This run uses the IHP SG13G2 PDK with a modified .lib file. The gates' delay, capacitance and power values were changed, so the results differ from those of the original IHP SG13G2. The other PDK files (.lef, .gds, wire RC) are unchanged.

--- config.mk ---
export PLATFORM = ihp-sg13g2
export DESIGN_NAME = stream_demux_1ton
export DESIGN_NICKNAME = d
export VERILOG_FILES = /design/src/rtl/stream_demux_1ton.sv
export SDC_FILE = /design/constraint.sdc
export NUM_CORES = 1
export LEC_CHECK = 0
export ABC_CLOCK_PERIOD_IN_PS = 1050
export BUFFER_PORTS_ARGS = -buffer_cell sg13g2_buf_2
export CAP_MARGIN = 20
export CELL_PAD_IN_SITES_DETAIL_PLACEMENT = 0
export CELL_PAD_IN_SITES_GLOBAL_PLACEMENT = 1
export CORE_AREA = 17 17 80 83
export DETAILED_ROUTE_END_ITERATION = 10
export DIE_AREA = 0 0 97 100
export LIB_FILES = /design/modified/sg13g2_stdcell_typ_1p20V_25C.lib
export PLACE_DENSITY_LB_ADDON = 0.05
export SLEW_MARGIN = 20
export SYNTH_ARGS = -nofsm -noshare
export SYNTH_HDL_FRONTEND = slang
export SYNTH_SLANG_ARGS = --single-unit
--- constraint.sdc ---
create_clock -name clk -period 1.05 [get_ports clk]
set_input_delay 0.1575 -clock clk [delete_from_list [all_inputs] [get_ports clk]]
set_output_delay 0.1575 -clock clk [all_outputs]
set_load 0.005 [all_outputs]
--- src/rtl/stream_demux_1ton.sv ---
// Registered 1-to-N packet demultiplexer for a valid/ready stream.
// The destination is captured on the first beat of a packet and held until
// the last beat is accepted; out-of-range destinations drop the whole packet.
module stream_demux_1ton #(
  parameter int unsigned DATA_W = 8,
  parameter int unsigned N_OUT  = 4,
  parameter int unsigned SEL_W  = 2
) (
  input  logic              clk,
  input  logic              rst_n,
  input  logic              s_valid,
  output logic              s_ready,
  input  logic [DATA_W-1:0] s_data,
  input  logic              s_last,
  input  logic [SEL_W-1:0]  s_sel,
  output logic [N_OUT-1:0]  m_valid,
  input  logic [N_OUT-1:0]  m_ready,
  output logic [DATA_W-1:0] m_data,
  output logic              m_last,
  output logic              sel_err,
  output logic              busy
);

  localparam int unsigned N_SEL = 2 ** SEL_W;

  localparam logic [1:0] ST_IDLE  = 2'd0;
  localparam logic [1:0] ST_ROUTE = 2'd1;
  localparam logic [1:0] ST_DROP  = 2'd2;

  logic [1:0]        r_state;
  logic [1:0]        w_state_nxt;
  logic [SEL_W-1:0]  r_dest;
  logic [N_OUT-1:0]  r_m_valid;
  logic [DATA_W-1:0] r_m_data;
  logic              r_m_last;
  logic              r_sel_err;

  logic [N_SEL-1:0]  w_sel_mask;
  logic              w_sel_ok;
  logic              w_out_full;
  logic              w_drain;
  logic              w_s_ready;
  logic              w_acc;
  logic              w_fwd;
  logic              w_drop_first;
  logic              w_load_dest;
  logic [SEL_W-1:0]  w_fwd_dest;
  logic [N_OUT-1:0]  w_onehot;

  // Table of which select codes name an existing channel
  for (genvar g = 0; g < N_SEL; g++) begin : g_sel_mask
    assign w_sel_mask[g] = (g < N_OUT) ? 1'b1 : 1'b0;
  end

  assign w_sel_ok   = w_sel_mask[s_sel];
  assign w_out_full = |r_m_valid;
  // Drain uses the channel of the beat currently held, not the locked dest
  assign w_drain    = |(r_m_valid & m_ready);

  // Next-state, handshake and routing decisions
  always_comb begin
    w_state_nxt  = r_state;
    w_s_ready    = ~w_out_full | w_drain;
    w_fwd_dest   = r_dest;
    w_acc        = 1'b0;
    w_fwd        = 1'b0;
    w_drop_first = 1'b0;
    w_load_dest  = 1'b0;

    case (r_state)
      ST_IDLE: begin
        w_fwd_dest = s_sel;
        // A discarded first beat never needs the output register
        if (!w_sel_ok) w_s_ready = 1'b1;
        w_acc = s_valid & w_s_ready;
        if (w_acc) begin
          w_fwd        = w_sel_ok;
          w_load_dest  = w_sel_ok;
          w_drop_first = ~w_sel_ok;
          if (!s_last) w_state_nxt = w_sel_ok ? ST_ROUTE : ST_DROP;
        end
      end
      ST_ROUTE: begin
        w_acc = s_valid & w_s_ready;
        w_fwd = w_acc;
        if (w_acc && s_last) w_state_nxt = ST_IDLE;
      end
      ST_DROP: begin
        w_s_ready = 1'b1;
        w_acc     = s_valid;
        if (w_acc && s_last) w_state_nxt = ST_IDLE;
      end
      default: begin
        w_state_nxt = ST_IDLE;
      end
    endcase
  end

  assign w_onehot = N_OUT'(1) << w_fwd_dest;

  // State register
  always_ff @(posedge clk or negedge rst_n) begin
    if (!rst_n) r_state <= ST_IDLE;
    else        r_state <= w_state_nxt;
  end

  // Output stage, locked destination and select-error pulse
  always_ff @(posedge clk or negedge rst_n) begin
    if (!rst_n) begin
      r_m_valid <= '0;
      r_m_data  <= '0;
      r_m_last  <= 1'b0;
      r_sel_err <= 1'b0;
      r_dest    <= '0;
    end else begin
      r_sel_err <= w_drop_first;
      if (w_load_dest) r_dest <= s_sel;
      if (w_fwd) begin
        r_m_valid <= w_onehot;
        r_m_data  <= s_data;
        r_m_last  <= s_last;
      end else if (w_drain) begin
        r_m_valid <= '0;
      end
    end
  end

  assign s_ready = w_s_ready;
  assign m_valid = r_m_valid;
  assign m_data  = r_m_data;
  assign m_last  = r_m_last;
  assign sel_err = r_sel_err;
  assign busy    = (r_state != ST_IDLE);

endmodule

--- ihp-sg13g2_excerpts/config.mk ---
# Some lines of ihp-sg13g2/config.mk
# A value set with ?= is a default, which the design's own settings replace.
export DONT_USE_CELLS += \
sg13g2_lgcp_1 \
sg13g2_sighold \
sg13g2_slgcp_1 \
sg13g2_dfrbp_2
export IO_PLACER_V ?= Metal2
export IO_PLACER_H ?= Metal3
export CORE_MARGIN ?= 17.5
export PLACE_DENSITY ?= 0.65
export MIN_ROUTING_LAYER    ?= Metal2
export MAX_ROUTING_LAYER    ?= Metal5
--- ihp-sg13g2_excerpts/tech.lef ---
# Some lines of ihp-sg13g2/lef/sg13g2_tech.lef
LAYER Metal2
  TYPE ROUTING ;
  DIRECTION VERTICAL ;
  PITCH 0.48 ;
  WIDTH 0.20 ;
END Metal2
LAYER Metal3
  TYPE ROUTING ;
  DIRECTION HORIZONTAL ;
  PITCH 0.42 ;
  WIDTH 0.20 ;
END Metal3
LAYER Metal4
  TYPE ROUTING ;
  DIRECTION VERTICAL ;
  PITCH 0.48 ;
  WIDTH 0.20 ;
END Metal4
LAYER Metal5
  TYPE ROUTING ;
  DIRECTION HORIZONTAL ;
  PITCH 0.42 ;
  WIDTH 0.20 ;
END Metal5
# Some lines of ihp-sg13g2/lef/sg13g2_stdcell.lef
SITE CoreSite
  CLASS CORE ;
  SIZE 0.48 BY 3.78 ;
END CoreSite
--- ihp-sg13g2_excerpts/setRC.tcl ---
# Some lines of ihp-sg13g2/setRC.tcl
# kohm/um and pF/um, for estimates until the routed wires are extracted.
set_layer_rc -layer Metal2 -resistance 2.53519E-03 -capacitance 1.69121E-04
set_layer_rc -layer Metal3 -resistance 1.54329E-03 -capacitance 1.82832E-04
set_layer_rc -layer Metal4 -resistance 6.31424E-04 -capacitance 1.66454E-04
set_layer_rc -layer Metal5 -resistance 6.84051E-04 -capacitance 8.57431E-05
set_wire_rc -signal -resistance 2.07259E-03 -capacitance 1.73072E-04
set_wire_rc -clock -resistance 2.48603E-03 -capacitance 1.44812E-04
--- ihp-sg13g2_excerpts/modified/cells.lib ---
/* modified .lib: these are not the original PDK's values */
/* Excerpt of the modified library that the flow read. Cells: for some kinds of gate, the type with
   the most instances after synthesis of the first run. Some cells of the worst setup path after
   synthesis of the first run are included. Delay tables are given for some arcs of that path, cut
   to the rows and columns near its slews and loads. The other tables are samples, cut to their
   first index points. Everything else is left out. */
/* /design/modified/sg13g2_stdcell_typ_1p20V_25C.lib (modified) */
library (sg13g2_stdcell_typ_1p20V_25C) {
  delay_model : table_lookup;
  capacitive_load_unit (1,pf);
  leakage_power_unit : "1pW";
  time_unit : "1ns";
  voltage_unit : "1V";
  nom_voltage : 1.2;
  power_lut_template (POWER_7x7ds1) {
    variable_1 : input_transition_time;
    variable_2 : total_output_net_capacitance;
  }
  lu_table_template (TIMING_DELAY_7x7ds1) {
    variable_1 : input_net_transition;
    variable_2 : total_output_net_capacitance;
  }
  power_lut_template (passive_POWER_7x1ds1) {
    variable_1 : input_transition_time;
  }
  cell (sg13g2_a22oi_1) {
    area : 10.8486;
    cell_leakage_power : 140.254;
    pin (Y) {
      direction : "output";
      function : "!((A1*A2)+(B1*B2))";
      timing () {
        related_pin : "A1";
        timing_sense : negative_unate;
        timing_type : combinational;
        cell_rise (TIMING_DELAY_7x7ds1) {
          index_1 ("0.0186, 0.0966, 0.174");
          index_2 ("0.001, 0.0234");
          values ( \
            "0.0421787, 0.144729", \
            "0.0639818, 0.170708", \
            "0.0769474, 0.192332" \
          );
        }
      }
    }
    pin (A1) {
      direction : "input";
      capacitance : 0.00353812;
      rise_capacitance : 0.00351185;
      fall_capacitance : 0.00356438;
    }
    pin (A2) {
      direction : "input";
      capacitance : 0.00352909;
      rise_capacitance : 0.00358765;
      fall_capacitance : 0.00347054;
    }
    pin (B1) {
      direction : "input";
      capacitance : 0.00346317;
      rise_capacitance : 0.00361956;
      fall_capacitance : 0.0033068;
    }
    pin (B2) {
      direction : "input";
      capacitance : 0.00343754;
      rise_capacitance : 0.00350982;
      fall_capacitance : 0.00336528;
    }
  }
  cell (sg13g2_and2_1) {
    area : 9.072;
    cell_leakage_power : 114.216;
    pin (X) {
      direction : "output";
      function : "(A*B)";
      timing () {
        related_pin : "A";
        timing_sense : positive_unate;
        timing_type : combinational;
        cell_rise (TIMING_DELAY_7x7ds1) {
          index_1 ("0.0186, 0.0966, 0.174");
          index_2 ("0.001, 0.0234");
          values ( \
            "0.052375, 0.106715", \
            "0.0778049, 0.132914", \
            "0.0944927, 0.150254" \
          );
        }
      }
    }
    pin (A) {
      direction : "input";
      capacitance : 0.0033816;
      rise_capacitance : 0.00338401;
      fall_capacitance : 0.00337918;
    }
    pin (B) {
      direction : "input";
      capacitance : 0.00337304;
      rise_capacitance : 0.00344403;
      fall_capacitance : 0.00330204;
    }
  }
  cell (sg13g2_buf_4) {
    area : 14.5152;
    cell_leakage_power : 367.716;
    pin (X) {
      direction : "output";
      function : "A";
      timing () {
        related_pin : "A";
        timing_sense : positive_unate;
        timing_type : combinational;
        cell_fall (TIMING_DELAY_7x7ds1) {
          index_1 ("0.0966, 0.174");
          index_2 ("0.001, 0.0936");
          values ( \
            "0.0728869, 0.12049", \
            "0.0909032, 0.140029" \
          );
        }
      }
    }
    pin (A) {
      direction : "input";
      capacitance : 0.00425747;
      rise_capacitance : 0.00443808;
      fall_capacitance : 0.00407688;
    }
  }
  cell (sg13g2_dfrbpq_1) {
    area : 48.9888;
    cell_leakage_power : 684.091;
    pin (Q) {
      direction : "output";
      function : "IQ";
      timing () {
        related_pin : "CLK";
        timing_sense : non_unate;
        timing_type : rising_edge;
        cell_fall (TIMING_DELAY_7x7ds1) {
          index_1 ("0.0186, 0.0966");
          index_2 ("0.001, 0.0234");
          values ( \
            "0.194399, 0.263489", \
            "0.241786, 0.311035" \
          );
        }
      }
    }
    pin (CLK) {
      direction : "input";
      capacitance : 0.00357289;
      rise_capacitance : 0.00383046;
      fall_capacitance : 0.00327238;
      internal_power () {
        rise_power (passive_POWER_7x1ds1) {
          index_1 ("0.0186, 0.0966");
          values ( \
            "0.0086165, 0.00831519" \
          );
        }
      }
    }
    pin (D) {
      direction : "input";
      capacitance : 0.00183131;
      rise_capacitance : 0.00181829;
      fall_capacitance : 0.00184434;
    }
    pin (RESET_B) {
      direction : "input";
      capacitance : 0.00656179;
      rise_capacitance : 0.0065746;
      fall_capacitance : 0.00655111;
    }
    ff (IQ,IQN) {
      clear : "RESET_B'";
      clocked_on : "CLK";
      next_state : "D";
    }
  }
  cell (sg13g2_inv_1) {
    area : 5.4432;
    cell_leakage_power : 57.9629;
    pin (Y) {
      direction : "output";
      function : "!(A)";
      timing () {
        related_pin : "A";
        timing_sense : negative_unate;
        timing_type : combinational;
        cell_rise (TIMING_DELAY_7x7ds1) {
          index_1 ("0.0186, 0.0966");
          index_2 ("0.001, 0.0234");
          values ( \
            "0.0201534, 0.083199", \
            "0.0390367, 0.124831" \
          );
        }
      }
    }
    pin (A) {
      direction : "input";
      capacitance : 0.00318287;
      rise_capacitance : 0.00324031;
      fall_capacitance : 0.00312544;
    }
  }
  cell (sg13g2_mux2_1) {
    area : 18.144;
    cell_leakage_power : 236.485;
    pin (X) {
      direction : "output";
      function : "(!S*A0)+(S*A1)";
      timing () {
        related_pin : "A0";
        timing_sense : positive_unate;
        timing_type : combinational;
        cell_rise (TIMING_DELAY_7x7ds1) {
          index_1 ("0.0186, 0.0966, 0.174");
          index_2 ("0.001, 0.0234");
          values ( \
            "0.0583219, 0.110455", \
            "0.0845385, 0.136917", \
            "0.102379, 0.155416" \
          );
        }
      }
      internal_power () {
        related_pin : "S";
        rise_power (POWER_7x7ds1) {
          index_1 ("0.0186, 0.0966, 0.174");
          index_2 ("0.001, 0.0234, 0.039");
          values ( \
            "0.011709, 0.0122, 0.0122355", \
            "0.0115912, 0.0120573, 0.0121326", \
            "0.011551, 0.0119257, 0.0120052" \
          );
        }
      }
    }
    pin (A0) {
      direction : "input";
      capacitance : 0.00350349;
      rise_capacitance : 0.00355699;
      fall_capacitance : 0.00344998;
    }
    pin (A1) {
      direction : "input";
      capacitance : 0.00363461;
      rise_capacitance : 0.00368789;
      fall_capacitance : 0.00358132;
    }
    pin (S) {
      direction : "input";
      capacitance : 0.00636339;
      rise_capacitance : 0.0064217;
      fall_capacitance : 0.00630508;
    }
  }
  cell (sg13g2_nand2_1) {
    area : 7.2576;
    cell_leakage_power : 76.3709;
    pin (Y) {
      direction : "output";
      function : "!(A*B)";
      internal_power () {
        related_pin : "B";
        rise_power (POWER_7x7ds1) {
          index_1 ("0.0186, 0.0966");
          index_2 ("0.001, 0.0234, 0.039");
          values ( \
            "0.00234014, 0.00251714, 0.00248753", \
            "0.00215713, 0.00235383, 0.00236007" \
          );
        }
      }
    }
    pin (A) {
      direction : "input";
      capacitance : 0.00300137;
      rise_capacitance : 0.00304475;
      fall_capacitance : 0.00295799;
    }
    pin (B) {
      direction : "input";
      capacitance : 0.00309724;
      rise_capacitance : 0.00321987;
      fall_capacitance : 0.00297461;
    }
  }
  cell (sg13g2_nand2_2) {
    area : 10.8864;
    pin (Y) {
      direction : "output";
      function : "!(A*B)";
      timing () {
        related_pin : "B";
        timing_sense : negative_unate;
        timing_type : combinational;
        cell_fall (TIMING_DELAY_7x7ds1) {
          index_1 ("0.0186, 0.0966, 0.174");
          index_2 ("0.001, 0.0468");
          values ( \
            "0.0355522, 0.141176", \
            "0.0607968, 0.180362", \
            "0.0749699, 0.213805" \
          );
        }
      }
    }
    pin (A) {
      direction : "input";
      capacitance : 0.00581528;
      rise_capacitance : 0.00591159;
      fall_capacitance : 0.00571899;
    }
    pin (B) {
      direction : "input";
      capacitance : 0.00594166;
      rise_capacitance : 0.0061904;
      fall_capacitance : 0.00569291;
    }
  }
  cell (sg13g2_nand3_1) {
    area : 9.072;
    pin (Y) {
      direction : "output";
      function : "!(A*B*C)";
      timing () {
        related_pin : "C";
        timing_sense : negative_unate;
        timing_type : combinational;
        cell_rise (TIMING_DELAY_7x7ds1) {
          index_1 ("0.0186, 0.0966");
          index_2 ("0.001, 0.0234");
          values ( \
            "0.0332698, 0.101648", \
            "0.0654588, 0.147968" \
          );
        }
      }
    }
    pin (A) {
      direction : "input";
      capacitance : 0.00299496;
      rise_capacitance : 0.00303237;
      fall_capacitance : 0.00295755;
    }
    pin (B) {
      direction : "input";
      capacitance : 0.00312987;
      rise_capacitance : 0.00323951;
      fall_capacitance : 0.00302023;
    }
    pin (C) {
      direction : "input";
      capacitance : 0.00309834;
      rise_capacitance : 0.00322426;
      fall_capacitance : 0.00297241;
    }
  }
  cell (sg13g2_o21ai_1) {
    area : 9.072;
    cell_leakage_power : 108.91;
    pin (Y) {
      direction : "output";
      function : "!((A1+A2)*B1)";
      timing () {
        related_pin : "A1";
        timing_sense : negative_unate;
        timing_type : combinational;
        cell_rise (TIMING_DELAY_7x7ds1) {
          index_1 ("0.0186, 0.0966, 0.174");
          index_2 ("0.001, 0.0234, 0.039");
          values ( \
            "0.0695152, 0.232572, 0.344223", \
            "0.0991622, 0.266273, 0.378219", \
            "0.118439, 0.295116, 0.407471" \
          );
        }
      }
    }
    pin (A1) {
      direction : "input";
      capacitance : 0.00316926;
      rise_capacitance : 0.00325633;
      fall_capacitance : 0.00308218;
    }
    pin (A2) {
      direction : "input";
      capacitance : 0.00314016;
      rise_capacitance : 0.00331589;
      fall_capacitance : 0.00296444;
    }
    pin (B1) {
      direction : "input";
      capacitance : 0.00301705;
      rise_capacitance : 0.00310164;
      fall_capacitance : 0.00293246;
    }
  }
  cell (sg13g2_or4_1) {
    area : 14.5152;
    cell_leakage_power : 107.975;
    pin (X) {
      direction : "output";
      function : "(A+B+C+D)";
      timing () {
        related_pin : "A";
        timing_sense : positive_unate;
        timing_type : combinational;
        cell_fall (TIMING_DELAY_7x7ds1) {
          index_1 ("0.0186, 0.0966");
          index_2 ("0.001, 0.0234");
          values ( \
            "0.238496, 0.349814", \
            "0.272013, 0.383304" \
          );
        }
      }
    }
    pin (A) {
      direction : "input";
      capacitance : 0.00339008;
      rise_capacitance : 0.00340734;
      fall_capacitance : 0.00337283;
    }
    pin (B) {
      direction : "input";
      capacitance : 0.00327127;
      rise_capacitance : 0.00331725;
      fall_capacitance : 0.0032253;
    }
    pin (C) {
      direction : "input";
      capacitance : 0.00322835;
      rise_capacitance : 0.00329513;
      fall_capacitance : 0.00316158;
    }
    pin (D) {
      direction : "input";
      capacitance : 0.0031208;
      rise_capacitance : 0.00325741;
      fall_capacitance : 0.00298419;
    }
  }
  cell (sg13g2_tielo) {
    area : 7.2576;
    cell_leakage_power : 56.691;
    pin (L_LO) {
      direction : "output";
      function : "0";
    }
  }
}
(results with the modified .lib)
; ---- Cells and area after synthesis of the first run, for the excerpt's cell types
[synth_cells_by_type]
columns = cell, count, area_um2
row1 = dfrbpq_1, 16, 783.8
row2 = mux2_1, 10, 181.4
row3 = nand2_1, 5, 36.3
row4 = o21ai_1, 4, 36.3
row5 = a22oi_1, 2, 21.7
row6 = buf_4, 1, 14.5
row7 = or4_1, 1, 14.5
row8 = nand2_2, 1, 10.9
row9 = and2_1, 1, 9.1
row10 = nand3_1, 1, 9.1
row11 = tielo, 1, 7.3
row12 = inv_1, 1, 5.4
row13 = other types (5), 9, 127.0
row14 = all cells, 53, 1257.3

; ---- Slew, load and delay along the worst setup path after synthesis of the first run
; No wires, ideal clock.
[synth_launch]
kind = reg2reg
launch_clock_arrival_ns = 0.0000
[synth_path_arcs]
columns = cell, pins, edge_in_out, input_transition_ns, load_pF, cell_delay_ns
row1 = dfrbpq_1, CLK -> Q, rise -> fall, 0.0000, 0.0149, 0.2259
row2 = or4_1, A -> X, fall -> fall, 0.0684, 0.0030, 0.2697
row3 = nand3_1, C -> Y, fall -> rise, 0.0539, 0.0144, 0.0926
row4 = nand2_2, B -> Y, rise -> fall, 0.0878, 0.0293, 0.1307
row5 = buf_4, A -> X, fall -> fall, 0.1070, 0.0502, 0.1007
row6 = o21ai_1, A1 -> Y, fall -> rise, 0.0396, 0.0018, 0.0835
[synth_path_end]
arrival_ns = 0.9032
t_required_ns = 0.8877
path_slack_ns = -0.0155

(results with the modified .lib)
==> metrics.txt, run 1 <==
leakage=140 nW; I/O Pins=34; dpl hpwl=2110 um; DRT Wirelength=2560 um; Area contributors post-synth=dfrbpq_1 62%, mux2_1 14%, mux2_2 6.3%; Synth Register Bits=16; crit path capture type=flip-flop; YS warnings=1; synthesis-to-layout area growth=35.1%; DR vias=542; Clock Skews=0.00510 ns; vias per cell=5.31; number of core rows=16; Post-Layout Inst Area=1700 um^2; core area=3770 um^2; startpoint types=flip-flop; Metal4 usage=0; Critical Path Source=m_valid[2]; Final Hold Viols=0; CP max FO=3; Core Util, Final=0.450; critical path class=flip-flop to flip-flop; Clock Latency Late Sink=0.14 ns; PwrDens=1300 nW/um^2; CP Data Arrival Time=1.02 ns; antenna cell count=0; max-slew violation count=0; Metal3 Use GR=0.0790; HP Class=input pin to flip-flop; drt drc=0; nets=119; Post-CTS Hold Buffers=0; die area=9700 um^2; max_slew headroom=0.919; cell area after synthesis=1260 um^2; Max-Cap Viols=0; required time of the critical path=1.04 ns; GRT overflow=0; Worst-Margin Slew=0.204 ns; Final period util=0.976; Initial Util=0.333; minimum clock period=1.02 ns; final setup margin=0.0251 ns; Max clock buf depth=2; largest net degree at the start of global routing=9; fmax=0.976 GHz; ANT nets after route=0; clock slew at reported path FFs=0.04 ns; Hold Crit Start=s_data[0]; Syn Nets=71; post-synth top area share=0.623; Synth Instances=53; RD Place Congestion=0.507; Tapcell Cnt=0; Setup WS pre-CTS=-0.0130 ns; GRT Metal2 Usage=0.0815; max-fanout violation count=0; status=completed; Syn Area/Cell=23.7 um^2; Placed Area=1600 um^2; htree depth=2; vias in the first global route=622; Die Span X=97 um; fraction of layout cells with a size suffix above 1=0.490; setup violators final=0; Pre-antenna DRT Iters=2; Die Y=100 um; IO buf count=32; CTS Sinks=16; register area share after synthesis=0.623; total chip power=0.00221 W; Root Buffer=buf_2; first-pass GRT wire length=3830 um; initial antenna violation count=0; overall global routing resource usage=0.0402; Routed WL per cell=25.1 um; leading area contributor after synthesis=dfrbpq_1; CTS buffer count=5; FF-to-FF Start=m_valid[2]; TritonCTS clock tree=done; RSZ-0062 raised after global routing=yes; GRT Max-Usage Layer=Metal2; maximum vdd drop=6730 uV; First DRT Iteration DRCs=10; number of distinct library cells after synthesis=17
cells in the mapped netlist, drive strengths merged:
library cell / instances
nand2: 6
dfrbpq: 16
nand3b: 1
mux2: 14
a22oi: 2
or2: 1
inv: 1
or4: 1
o21ai: 4
nand3: 1
tielo: 1
and2: 1
nand2b: 2
buf: 2
what timing repair did:
item / in CTS / in global routing
resized for setup: 2 / 4
endpoints found under the setup margin: 10 / 17
pin swaps: 0 / 3
setup buffers: 0 / 2
cloned: 0 / 0
layer usage:
layer,up-vias,wire length (um)
Metal1,291,-
Metal3,4,1390
Metal4,0,10
Metal2,247,1170
Metal5,-,0
layout by cell type, fill, tap and decap left out, drive strengths merged:
| master | synthesis | layout |
|---|---|---|
| buf | 2 | 51 |
| dfrbpq | 16 | 16 |
| nand2b | 2 | 2 |
| nand3 | 1 | 1 |
| o21ai | 4 | 4 |
| tielo | 1 | 1 |
| or4 | 1 | 1 |
| nand2 | 6 | 6 |
| a22oi | 2 | 2 |
| inv | 1 | 1 |
| mux2 | 14 | 14 |
| and2 | 1 | 1 |
| or2 | 1 | 1 |
| nand3b | 1 | 1 |
path summary, 6_finish.rpt:
path / to / cells after the start / slack [ns]
max: r_dest[0] / 6 / 0.03
min: m_data[0] / 2 / 0.17
max reg2reg: r_dest[0] / 6 / 0.03
min in group asynchronous: m_last / 1 / 0.20
max in group asynchronous: m_valid[1] / 2 / 0.57
min reg2reg: m_data[2] / 1 / 0.35
cell type report:
| type | count | area [um^2] |
|---|---|---|
| clock buffers | 8 | 67.1 |
| fillers | 238 | 2080 |
| inverters | 1 | 5.44 |
| multi-input cells | 33 | 439 |
| flip-flops and latches | 16 | 789 |
| tie cells | 1 | 7.26 |
| repair buffers | 43 | 390 |
per-stage QoR:
step | setup TNS (ns) | std cells | hold WS [ns]
finish | 0 | 102 | 0.174
global route | -0.0755 | 102 | 0.158
CTS | 0 | 100 | 0.166
detailed placement | -0.0598 | 92 | 0.322
global placement | 0 | 92 | 0.324
floorplan | 0 | 53 | 0.275
power by group:
part / switching (W) / internal, W
sequential: 0.000125 / 0.000962
combinational: 0.000318 / 0.000551
clock: 0.000157 / 0.0000966
total: 0.000600 / 0.00161
sequential cells by signal (all words and copies together), names as in the netlist:
name / cells
m_valid: 4
r_dest: 2
m_last: 1
m_data: 8
r_state: 1
cells by family (layout without fill, tap and decap cells):
kind of cell	after synthesis	count (layout)	synth area share
multiplexers	14	14	0.208
flip-flops	16	16	0.623
AND/OR/NAND/NOR	13	13	0.0952
AO/OA/AOI/OAI	6	6	0.0461
buffers and inverters	3	52	0.0216
other	1	1	0.00577
critical path, cell delays in order, from the launching register on:
cell and delay, ns:
dfrbpq_2 0.24, or4_1 0.26, nand3_1 0.06, buf_2 0.07, nand3b_1 0.09, buf_2 0.08, mux2_1 0.09
Power figures use the tool's default switching activity.
==> run 2, diff against run 1 <==
ABC_CLOCK_PERIOD_IN_PS = 1100   (was 1050)
clock period = 1.1 ns   (was 1.05 ns; I/O delays follow)
(results with the modified .lib)
==> run 2 against run 1 <==
Compared with the run above: die area unchanged; hold slack better by 0.0080 ns; fmax down 0.99%; critical path type unchanged; clock power down 15%; global-route usage up 0.067 points; sequential share of layout area up 0.90 points; critical path depth unchanged; first-iteration DRC count down 20%; clock skew down 0.0013 ns; flip-flop and latch count unchanged; highest routed layer is now Metal3; combinational power down 4.4%; setup slack better by 0.040 ns.
==> metrics.txt, run 2 (synthesized netlist as in run 1, its figures left out) <==
HP Class=input pin to flip-flop; vias in the first global route=640; Largest register FFs=8; DR vias=525; core area=3770 um^2; number of core rows=16; RD Place Congestion=0.540; Die Span X=97 um; fmax=0.966 GHz; Final period util=0.941; required time of the critical path=1.09 ns; CTS Sinks=16; minimum clock period=1.04 ns; Max-Cap Viols=0; status=completed; synthesis-to-layout area growth=31.9%; max-slew violation count=0; Worst-Margin Slew=0.205 ns; htree depth=2; largest net degree at the start of global routing=9; ANT nets after route=0; Max clock buf depth=2; PwrDens=1250 nW/um^2; crit path capture type=flip-flop; Die Y=100 um; Root Buffer=buf_2; most frequent cells in the layout=39 x buf_2, 15 x dfrbpq_1, 10 x mux2_1; CP max FO=8; final setup margin=0.0648 ns; TritonCTS clock tree=done; die area=9700 um^2; Clock Latency Late Sink=0.14 ns; Setup WS pre-CTS=0.0294 ns; Final Hold Viols=0; vias per cell=5.41; CTS buffer count=5; First DRT Iteration DRCs=8; area of the multi-input gates=439 um^2; dpl hpwl=2080 um; startpoint types=flip-flop; final hold slack=0.182 ns; most common cell after layout, fill and taps aside=buf_2; overall global routing resource usage=0.0409; leakage=142 nW; fraction of layout cells with a size suffix above 1=0.474; antenna cell count=0; initial antenna violation count=0; Buf/Inv on CP=2; setup violators final=0; Tapcell Cnt=0; Post-CTS Hold Buffers=0; Crit-path slowest cell=or4_1; first-pass GRT wire length=3990 um; Routed WL per cell=25.9 um; IO buf count=32; CP Data Arrival Time=1.03 ns; delay-heaviest family, CP=simple AND/OR/NAND/NOR gates; drt drc=0; max-fanout violation count=0; critical path class=flip-flop to flip-flop; CP max stage delay=0.26 ns; Initial Util=0.333; maximum vdd drop=5100 uV; I/O Pins=34; DRT Wirelength=2510 um; nets=117; GRT overflow=0; clock slew at reported path FFs=0.04 ns; Clock Skews=0.00381 ns; max_slew headroom=0.918; register area=786 um^2; worst-path cell chain=or4_1 > nand3_1 > nand2_2 > buf_2 > buf_8 > mux2_2; total chip power=0.00207 W; Pre-antenna DRT Iters=2; Fillers=227
-- run 2: changes by cell type in the layout (fill, tap and decap cells not counted), sizes merged --
cell,change
buf,-5
-- run 2: path summary, 6_finish.rpt --
check	startpoint	depth (start not counted)	slack, ns	to
worst max register to register	m_valid[0]	6	0.06	m_data[7]
worst min-delay path	s_data[4]	2	0.18	m_data[4]
worst max-delay path	m_valid[0]	6	0.06	m_data[7]
max in group asynchronous	rst_n	2	0.62	m_data[1]
worst min register to register	m_data[1]	1	0.35	m_data[1]
min in group asynchronous	rst_n	1	0.21	m_data[0]
-- run 2: final cells by class --
class | count | area share
inverters | 1 | 0.00328
clock buffers | 5 | 0.0274
multi-input cells | 33 | 0.265
flip-flops and latches | 16 | 0.474
repair buffers | 41 | 0.226
tie cells | 1 | 0.00438
-- run 2: stage by stage --
step	cells	TNS (ns)	util	instance area, um^2
final	97	0	0.439	1660
after global routing	97	-0.00447	0.439	1660
after CTS	96	0	0.436	1650
after detailed placement	91	0	0.424	1600
after global placement	91	0	0.424	1600
after floorplan	53	0	-	1260
-- run 2: per-layer routing --
metal   part of all wire  wire length (um)  global-route usage
Metal2              0.41              1040              0.0820
Metal4                 0                 0                   0
Metal3              0.59              1480              0.0809
Metal5                 0                 0                   0
-- run 2: power by group --
| group | switching, W | internal, W |
|---|---|---|
| clock network | 0.000147 | 0.0000690 |
| registers | 0.000109 | 0.000914 |
| logic | 0.000316 | 0.000514 |
| total | 0.000572 | 0.00150 |
-- run 2: timing repair --
| item | in CTS | in global routing |
|---|---|---|
| resized for setup | 0 | 2 |
| endpoints found under the hold margin | 0 | 0 |
| setup buffers | 0 | 1 |
| setup endpoints to repair | 0 | 16 |
